<file path="src/rtl/mod_updown_counter.sv">
`default_nettype none
// +----------------------------------------------------------------------------+
// | Module   : mod_updown_counter                                              |
// | Purpose  : Parametrised up/down modulo counter with synchronous load,      |
// |            direction control, wrap or saturate bound behaviour, a          |
// |            one-cycle terminal-count pulse, a sticky overflow flag and an    |
// |            optional prescaler (enabled by defining COUNTER_PRESCALE_EN).   |
// | Ports    : clk       - clock, all state changes on rising edge             |
// |            rst_n     - asynchronous active-low reset                       |
// |            en        - count enable; counter and prescaler hold when low   |
// |            up_dn     - direction, 1 = up, 0 = down                         |
// |            saturate  - 1 = stop at bound, 0 = wrap modulo                  |
// |            load      - synchronous load strobe (highest priority)          |
// |            load_val  - value to load, clamped to MODULO-1                  |
// |            clr_ovf   - clears the sticky overflow flag                     |
// |            count     - current count (registered)                          |
// |            tc        - terminal-count pulse after a bound step             |
// |            ovf       - sticky wrap flag                                    |
// | Macro    : COUNTER_PRESCALE_EN - adds a PRESCALE-cycle step prescaler      |
// | Revision : 1.0 - initial release                                           |
// +----------------------------------------------------------------------------+
module mod_updown_counter #(
  parameter int WIDTH    = 8,
  parameter int MODULO   = 256,
  parameter int PRESCALE = 4
) (
  input  logic             clk,
  input  logic             rst_n,
  input  logic             en,
  input  logic             up_dn,
  input  logic             saturate,
  input  logic             load,
  input  logic [WIDTH-1:0] load_val,
  input  logic             clr_ovf,
  output logic [WIDTH-1:0] count,
  output logic             tc,
  output logic             ovf
);

  // Constants are kept WIDTH+1 bits wide so MODULO = 2^WIDTH is representable
  // and the load clamp comparison cannot overflow.
  localparam logic [WIDTH:0] MOD_EXT  = (WIDTH+1)'(MODULO);
  localparam logic [WIDTH:0] LAST_EXT = (WIDTH+1)'(MODULO - 1);
  localparam logic [WIDTH:0] ONE_EXT  = (WIDTH+1)'(1);

  // Elaboration-time parameter legality checks.
  if (WIDTH < 2) begin : g_bad_width
    $error("mod_updown_counter: WIDTH must be >= 2");
  end
  if ((MODULO < 2) || (MODULO > (1 << WIDTH))) begin : g_bad_modulo
    $error("mod_updown_counter: MODULO must be in 2..2^WIDTH");
  end
  if (PRESCALE < 1) begin : g_bad_prescale
    $error("mod_updown_counter: PRESCALE must be >= 1");
  end

  logic [WIDTH-1:0] count_q, count_d;
  logic             tc_q, tc_d;
  logic             ovf_q, ovf_d;
  logic             step;
  logic             at_bound;
  logic             wrap;
  logic [WIDTH:0]   count_ext;
  logic [WIDTH:0]   load_ext;
  logic [WIDTH:0]   next_ext;

`ifdef COUNTER_PRESCALE_EN
  // Prescaler: counts enabled cycles 0..PRESCALE-1; a step is taken on the
  // enabled cycle where it sits at PRESCALE-1. A load restarts the phase.
  localparam int              PS_W    = (PRESCALE > 1) ? $clog2(PRESCALE) : 1;
  localparam logic [PS_W-1:0] PS_LAST = PS_W'(PRESCALE - 1);
  localparam logic [PS_W-1:0] PS_ONE  = PS_W'(1);

  logic [PS_W-1:0] presc_q, presc_d;
  logic            presc_done;

  always_comb begin
    presc_done = (presc_q == PS_LAST);
    presc_d    = presc_q;
    if (load) begin
      presc_d = '0;
    end else if (en) begin
      presc_d = presc_done ? '0 : (presc_q + PS_ONE);
    end
  end

  always_ff @(posedge clk or negedge rst_n) begin
    if (!rst_n) begin
      presc_q <= '0;
    end else begin
      presc_q <= presc_d;
    end
  end

  assign step = en & ~load & presc_done;
`else
  assign step = en & ~load;
`endif

  always_comb begin
    count_ext = {1'b0, count_q};
    load_ext  = {1'b0, load_val};
    at_bound  = up_dn ? (count_ext == LAST_EXT) : (count_ext == '0);
    wrap      = step & at_bound & ~saturate;

    next_ext = count_ext;
    if (load) begin
      next_ext = (load_ext >= MOD_EXT) ? LAST_EXT : load_ext;
    end else if (step) begin
      if (!at_bound) begin
        next_ext = up_dn ? (count_ext + ONE_EXT) : (count_ext - ONE_EXT);
      end else if (!saturate) begin
        next_ext = up_dn ? '0 : LAST_EXT;
      end
    end

    // The bound check keeps next_ext inside 0..MODULO-1, so the extra MSB is
    // never set; it is folded into a clamp so an out-of-range value can
    // never reach the register.
    count_d = next_ext[WIDTH] ? LAST_EXT[WIDTH-1:0] : next_ext[WIDTH-1:0];

    // Loads and holds leave step low, so tc is only raised by a bound step.
    tc_d  = step & at_bound;
    // A wrap on the same edge as clr_ovf leaves the flag set.
    ovf_d = wrap | (ovf_q & ~clr_ovf);
  end

  always_ff @(posedge clk or negedge rst_n) begin
    if (!rst_n) begin
      count_q <= '0;
      tc_q    <= 1'b0;
      ovf_q   <= 1'b0;
    end else begin
      count_q <= count_d;
      tc_q    <= tc_d;
      ovf_q   <= ovf_d;
    end
  end

  assign count = count_q;
  assign tc    = tc_q;
  assign ovf   = ovf_q;

endmodule
`default_nettype wire

</file>
<file path="config.mk">
export PLATFORM = asap7
export DESIGN_NAME = mod_updown_counter
export DESIGN_NICKNAME = d
export VERILOG_FILES = /design/src/rtl/mod_updown_counter.sv
export SDC_FILE = /design/constraint.sdc
export NUM_CORES = 1
export LEC_CHECK = 0
export ABC_AREA = 1
export BUFFER_PORTS_ARGS = -buffer_cell BUFx4_ASAP7_75t_R
export CORE_MARGIN = 3
export CORE_UTILIZATION = 30
export CORNER = BC
export DETAILED_ROUTE_END_ITERATION = 6
export PLACE_DENSITY_LB_ADDON = 0.1
export SLEW_MARGIN = 20
export SYNTH_ARGS = -nofsm -noshare
export SYNTH_HDL_FRONTEND = slang
export SYNTH_SLANG_ARGS = --single-unit
</file>
<file path="constraint.sdc">
# times in ps, capacitances in fF
create_clock -name clk -period 170 [get_ports clk]
set_input_delay 34 -clock clk [delete_from_list [all_inputs] [get_ports clk]]
set_output_delay 34 -clock clk [all_outputs]
set_load 10 [all_outputs]
</file>
# Word level (Yosys, flattened, before mapping)
# Cells that the tools add are included.
# Widths: inputs -> output; s select.
# word_totals
wordCells,26
out_inout_bits,10
ramBits,0
inputBits,15
romBits,0
latch_bits,0
ff_bits,10
mem_count,0
# op_classes
n_mux,8
shift,0
bitwise_logic,8
div,0
eq_ne,2
multipliers,0
add_sub_neg,2
n_reduce_logical,3
magnitude_cmp,0
# op_table
cell,count
$mux 9,4
$mux 8,3
$add 8x1->9 const B,1
$sub 8x1->9 const B,1
$eq 8x8->1 const B,1
$logic_not 8->1,1
$and 1x1->1,4
$ne 4x3->1 const B,1
$not 1->1,3
$reduce_bool 3->1,1
$reduce_and 2->1,1
$mux 1,1
$or 1x1->1,1

# Logic depth before layout (Yosys ltp)
# Gate-level depths: netlist (run 1).
# logic_depth
ltp_word,7
mapped_depth,10
mapped_depth_nobuf,9

# Worst setup path after synthesis (run 1)
# No wires, ideal clock.
# synth_path
path_kind,flip-flop to flip-flop
from,register count_q[0] (netlist: count[0])
to,register count_q[5] (netlist: count[5])
setup_time_ps,15.0
required_ps,155.0
synth_period_minus_slack_ps,211.5
arrival_time_ps,196.5
setup_slack_ps,-41.5
n_path_buf,0
stages_incl_launch_ff,8
cell_sequence,DFFASRHQNx1 INVx1 OAI21x1 NOR2x1 AOI21x1 XOR2x2 AOI21x1 NAND2x2
# synth_between
elab_chain_cells,7
elab_cells_between_ends,13
classes_between,add/sub: 2; eq/ne: 2; mux: 6; reduce/logical: 3
# synth_lines
item,line,text
from (decl),57,"logic [WIDTH-1:0] count_q, count_d;"
from (signal assigned),134,count_q <= count_d;
"$sub 8x1->9, or another cell as far along",111,next_ext = up_dn ? (count_ext + ONE_EXT) : (count_ext - ONE_EXT);
$mux 9 or $mux 1 (tied branches),"111, 103",
$mux 9,110,if (!at_bound) begin
$mux 9,109,end else if (step) begin
$mux 9,107,if (load) begin
$ne 4x3->1 (no line) or $reduce_bool 3->1 (tied branches),-,
$reduce_and 2->1 (no line),-,
# Several ways; a longest one is shown, not always the timed one. The select of a mux whose other input is x is not followed.
# A chain may end at the register's enable or synchronous reset.

# Final worst setup path (run 1)
# layout_path
from,register count_q[5] (netlist: count[5])
to,register count_q[7] (netlist: count[7])
# The elaborated chain is that of the path after synthesis.

==> metrics.cfg, run 1 <==
[clock_network]
cts_tree=built
cts-hold-fix-buffers=0
numCtsBuffers=3
clk_latency_ps=30
clk_pin_slew_ps=17
clock-sinks=10
cts_buffer_depth=2
htree_levels=1
cts-root-buf=BUFx2

[worst_setup_path]
cpPeakStageDelay_ps=59
required_ps=188
start_kind=register
crit_top_cell=NOR2x2
crit_chain=NAND2x1 > NOR2x2 > NAND3x2 > AOI21x1 > NOR2x2 > NAND3x1 > NAND2x2
critical_path_class=reg -> reg
crit_arrival_ps=202
cp_max_fo=7
crit_path_top_delay_cell=DFFASRHQNx1
critPathCaptureType=register

[floorplan]
die_area_um2=192.8
row_count=28
initial_core_util_pct=31.50
dieHeight_um=13.88
ioPinCount=25
die_x_um=13.88
core_um2=59.19

[grt]
gr-total-overflow=0
grt_pass1_vias=1329
use_m2_pct=5.545
gr-max-usage-layer=M2
grt_util_all_layers_pct=2.739
grt_max_degree=14
grt_first_pass_wirelength_um=671
grt_use_m3_pct=5.009
m4_usage_pct=1.686

[detailed_routing]
drc_errors=0
drt-vias-per-instance=4.962
drtPass1Iterations=4
postRouteAntennaNets=0
via_count=1320
postRouteWirelength_um=410
drt_iter0_drc=29
wl_per_cell_um=1.541

[sta]
worst_slew_pin_slew_ps=44.18
fin_ws_ps=-13.22
hold_viol=0
max_freq_ghz=5.458
maxSlewHeadroom_pct=86.20
grt_setup_unrepaired=true
setup_violations=9
skew_ps=1.914
drv_slew=0
fin_crit_ps=183.2
finalCritPeriodShare_pct=107.8

[synth]
synth_compound_area_share_pct=17.59
yosysSeqAreaShare_pct=20.33
ys_top_cells_by_area=DFFASRHQNx1 (20%), AOI21x1 (8.8%), XOR2x2 (8.6%)
synthArstFlopShare_pct=100.0
synthXorXnorAreaFrac_pct=12.12
synthCells=147
yosys_register_bits=10
yosysTopAreaCell=DFFASRHQNx1
synth_fa_ha_area_share_pct=1.095
synthTopCellsByCount=INVx1 (22), NAND2x1 (16), AOI21x1 (14)
ys.flop_type=DFFASRHQNx1
yosysMostFrequentCell=INVx1
ys_warn_count=1
synth_cell_types=25
synth_comb_area_leader=simple AND/OR/NAND/NOR gates
yosys.area_share.simple_pct=34.71
syn-cell-area_um2=18.65
synth_top_area_share_pct=20.33
avgSynthCellArea_um2=0.1269

[power]
p_leak_nw=15.95
powerDensity_nw_per_um2=21580
vdd_drop_max_v=0.004287

[placement]
dp_hpwl_um=356.8
place_congestion=0.5112
placed_cells=259
io_buffer_count=24
postPlaceCellArea_um2=25.00

[final_layout]
final-instance-count-excl-fill=266
diodes=0
area_delta_synth_final_pct=38.54
final_area_um2=25.84
drive_gt1_share_pct=52.38
final_nets=227

[outcome]
violations=setup timing
outcome=finished, violations left

[job]
cap_violations=0

[worst_hold_path]
hold_path_class=in -> async

flip-flops by register name, indices dropped and copies added, names as in the netlist:
name   flops
tc         1
ovf        1
count      8
stage by stage:
stage | total power, mW | setup slack [ps] | TNS [ps] | hold slack, ps | util [%]
finish | 0.5576 | -13.22 | -75.45 | 1.066 | 43.65
global route | 0.5801 | -20.44 | -140.3 | 0.1849 | 43.65
CTS | 0.5600 | -13.73 | -80.43 | 0.9168 | 43.45
detailed placement | 0.4646 | -15.43 | -84.86 | 43.45 | 42.24
global placement | 0.4646 | -15.11 | -76.95 | 43.42 | 42.24
floorplan | 0.3788 | -16.66 | -104.1 | 17.10 | -
cell type report:
cell class | instances | area [um^2]
clock buffer | 4 | 0.3937
fill | 312 | 33.36
inverter | 26 | 1.356
multi-input combinational | 102 | 12.33
sequential | 10 | 3.791
tap | 56 | 1.633
tie | 10 | 0.4374
timing repair buffer | 58 | 5.890
power by group:
part / switching, mW / total, mW / internal, mW
clock: 0.0359 / 0.0859 / 0.0500
combinational: 0.202 / 0.379 / 0.177
sequential: 0.0114 / 0.0927 / 0.0813
total: 0.249 / 0.558 / 0.308
critical path: cells and delay by family, from the launching register on:
kind | cells | cell delay (ps)
AND/OR/NAND/NOR | 6 | 95
flip-flops | 1 | 59
AO/OA/AOI/OAI | 1 | 14
cells in the final DEF (no fill, tap or decap), drive strengths merged, types with 4 or more instances in the layout:
cell type / Yosys / layout
AOI21: 14 / 14
NAND2: 24 / 24
XNOR2: 4 / 4
BUF: 8 / 62
INV: 26 / 26
OAI21: 12 / 12
AND2: 11 / 11
TIEHI: 1 / 10
NOR2: 19 / 19
XOR2: 10 / 10
NAND3: 4 / 4
DFFASRHQN: 10 / 10
path summary, 6_finish.rpt:
kind                                from        to  slack, ps  cells after the start
worst max-delay path            count[5]  count[7]        -13                      7
worst min-delay path               rst_n  count[3]          1                      1
worst max register to register  count[5]  count[7]        -13                      7
worst min register to register       ovf       ovf         46                      2
max in group asynchronous          rst_n  count[6]        156                      1
min in group clk                 clr_ovf       ovf         22                      3
kinds of logic (layout without fill, tap and decap cells):
kind of cell               after synthesis  after routing
adders and majority gates                1              1
buffers and inverters                   34             88
DFF                                     10             10
other                                    1             10
xor gates and xnor gates                14             14
and+or+nand+nor                         59             59
AOI/OAI and AO/OA                       28             28
what timing repair did:
item,4_1_cts,5_1_grt
pin swaps,1,1
hold endpoints to repair,0,0
setup buffers,2,1
gates resized for setup,8,2
setup endpoints to repair,11,11
metal layers:
layer	wire [um]	part of all wire [%]	vias up
M6	0	0	0
M1	-	-	553
M5	23	5.6	0
M4	38	9.3	24
M3	190	46	38
M2	158	39	705
M7	0	0	-
Note: power is estimated with default switching activity, not from simulation.
==> run 2, diff against run 1 <==
Settings changed: CORE_UTILIZATION 30 to 25.
Clock period 170 ps to 165 ps, I/O delays scaled along.
==> run 2 against run 1 <==
The flow still finishes with violations (setup timing). Global-route usage is 0.21 points lower. Clock skew is 0.46 ps lower. Critical path depth is 1 higher. Final area is 5.2% higher. First-iteration DRC count is 79% lower. Combinational power is 12% higher. Utilization is 5.8 points lower. Sequential cell count stayed put. Power is 3.1% higher. Non-clock buffer count is 8 higher. Sequential share of layout area is 0.73 points lower. Critical path type unchanged. Critical endpoint is now count[5]. Largest cell class unchanged.
==> metrics.cfg, run 2 (synthesis results as in run 1) <==
[outcome]
outcome=finished, violations left
violations=setup timing

[grt]
grt_first_pass_wirelength_um=676  ; +0.75%
grt_max_degree=19  ; +5
grt_util_all_layers_pct=2.530  ; -0.21 points
grt_pass1_vias=1446  ; +8.8%
gr-total-overflow=0  ; unchanged

[final_layout]
final_core_util_pct=37.84  ; -5.8 points
regArea_um2=3.791  ; unchanged
layout_common_cells=BUFx3 (32), INVx1 (18), BUFx4 (17), BUFx6f (16)
diodes=0  ; unchanged
final_area_um2=27.19  ; +5.2%
mostFrequentLayoutCell=BUFx3
multi_input_area_um2=12.39  ; +0.47%
n_fill_cell=394  ; +26%
drive_gt1_share_pct=54.84  ; +2.5 points
area_delta_synth_final_pct=45.82
final_nets=235  ; +3.5%
largest_reg_flops=8  ; unchanged

[placement]
postPlaceCellArea_um2=25.53  ; +2.1%
dp_hpwl_um=372.7  ; +4.5%
io_buffer_count=24  ; unchanged
pre_cts_slack_ps=-22.39  ; -6.966 ps
place_congestion=0.5086  ; -0.51%

[worst_setup_path]
crit_buf_inv=2  ; +2
cp_max_fo=5  ; -2
critPathCaptureType=register
crit_arrival_ps=198  ; -4 ps
crit_path_top_delay_cell=DFFASRHQNx1
worstRegToRegCells=8  ; +1
critical_path_class=reg -> reg
required_ps=181  ; -7 ps
start_kind=register
crit_chain=BUFx6f > BUFx6f > XNOR2x2 > NOR2x1 > AOI21x1 > XOR2x2 > AOI21x1 > NAND2x2
reg2reg_slack_ps=-17  ; -4 ps
crit_family=XOR/XNOR gates
rr_startpoint=count[3]
cpPeakStageDelay_ps=46  ; -13 ps
r2r-end=count[5]

[detailed_routing]
m4_length_um=35  ; -7.9%
postRouteAntennaNets=0  ; unchanged
drt_iter0_drc=6  ; -79%
postRouteWirelength_um=421  ; +2.7%
via_count=1330  ; +0.76%
wl_per_cell_um=1.509  ; -2.1%
drtPass1Iterations=2  ; -2
drc_errors=0  ; unchanged
drt-vias-per-instance=4.767  ; -3.9%
dr_wl_m3_um=208  ; +9.5%
wl_m2_um=150  ; -5.1%

[clock_network]
cts_buffer_depth=2  ; unchanged
clk_latency_ps=29  ; about the same
clk_pin_slew_ps=15  ; -3 ps
numCtsBuffers=3  ; unchanged
clock-sinks=10  ; unchanged
cts-root-buf=BUFx2
cts_tree=built
htree_levels=1  ; unchanged

[sta]
whs_ps=1.564  ; +0.4975 ps
grt_setup_unrepaired=true
maxSlewHeadroom_pct=85.74  ; -0.45 points
fin_ws_ps=-17.01  ; -3.794 ps
skew_ps=1.452  ; -0.4617 ps
fin_crit_ps=182.0  ; -1.206 ps
worst_slew_pin_slew_ps=45.63  ; +1.455 ps
max_freq_ghz=5.494  ; +0.66%
hold_viol=0  ; unchanged
drv_slew=0  ; unchanged
setup_violations=8  ; -1
finalCritPeriodShare_pct=110.3  ; +2.5 points

[floorplan]
initial_core_util_pct=25.95  ; -5.6 points
die_area_um2=214.2  ; +11%
ioPinCount=25  ; unchanged
die_x_um=14.64  ; +5.4%
row_count=31  ; +11%
dieHeight_um=14.64  ; +5.4%
core_um2=71.86  ; +21%

[worst_hold_path]
hold_path_class=in -> async

[power]
vdd_drop_max_v=0.002807  ; -35%
powerDensity_nw_per_um2=21140  ; -2.1%
p_leak_nw=17.15  ; +7.5%

[job]
cap_violations=0  ; unchanged

-- run 2: changes by cell type in the layout (fill, tap and decap cells not counted), sizes merged --
cell,change
BUF,+7
-- run 2: routing by layer --
metal	up-vias	track usage, %	part of all wire, %
M1	568	-	-
M2	703	4.667	36
M3	37	5.053	49
M4	22	1.457	8.3
M5	0	1.181	6.4
M6	0	0	0
M7	-	0	0
-- run 2: where the power goes --
part	total, mW	internal [mW]	switching, mW
registers	0.0951	0.0839	0.0112
logic	0.424	0.208	0.215
clock network	0.0561	0.0245	0.0316
-- run 2: worst register-to-register path, stage by stage, from the launching register on --
cell         delay, ps
DFFASRHQNx1         46
BUFx6f              18
BUFx6f              13
XNOR2x2             24
NOR2x1              11
AOI21x1             10
XOR2x2              26
AOI21x1             11
NAND2x2              9
-- run 2: metrics by stage --
step	power (mW)	cells	setup TNS, ps
after floorplan	0.3902	156	-144.1
after global placement	0.4884	269	-115.6
after detailed placement	0.4889	269	-121.9
after CTS	0.5620	277	-136.8
after global routing	0.6002	279	-198.6
final	0.5747	279	-128.0
-- run 2: worst max path at each step --
stage                   from        to  slack [ps]  cells past startpoint
finish              count[3]  count[5]         -17                      8
global route        count[3]  count[6]         -26                      8
CTS                 count[5]  count[6]         -18                      9
detailed placement     up_dn  count[4]         -22                      7
global placement       up_dn  count[5]         -21                      8
floorplan           count[0]  count[5]         -22                      7
-- run 2: layout make-up --
| type | instances | share of cell area [%] |
|---|---|---|
| inverters | 26 | 5.201 |
| tie cells | 10 | 1.609 |
| well taps | 62 | 6.649 |
| clock buffers | 3 | 0.8043 |
| repair buffers | 66 | 26.22 |
| flip-flops and latches | 10 | 13.94 |
| multi-input cells | 102 | 45.58 |
-- run 2: repair_timing --
item | in CTS | in global routing
setup endpoints to repair | 15 | 16
endpoints found under the hold margin | 0 | 0
gates cloned | 0 | 0
hold buffers | 0 | 0
pin swaps | 7 | 6
resized for setup | 16 | 13
setup buffers | 5 | 4
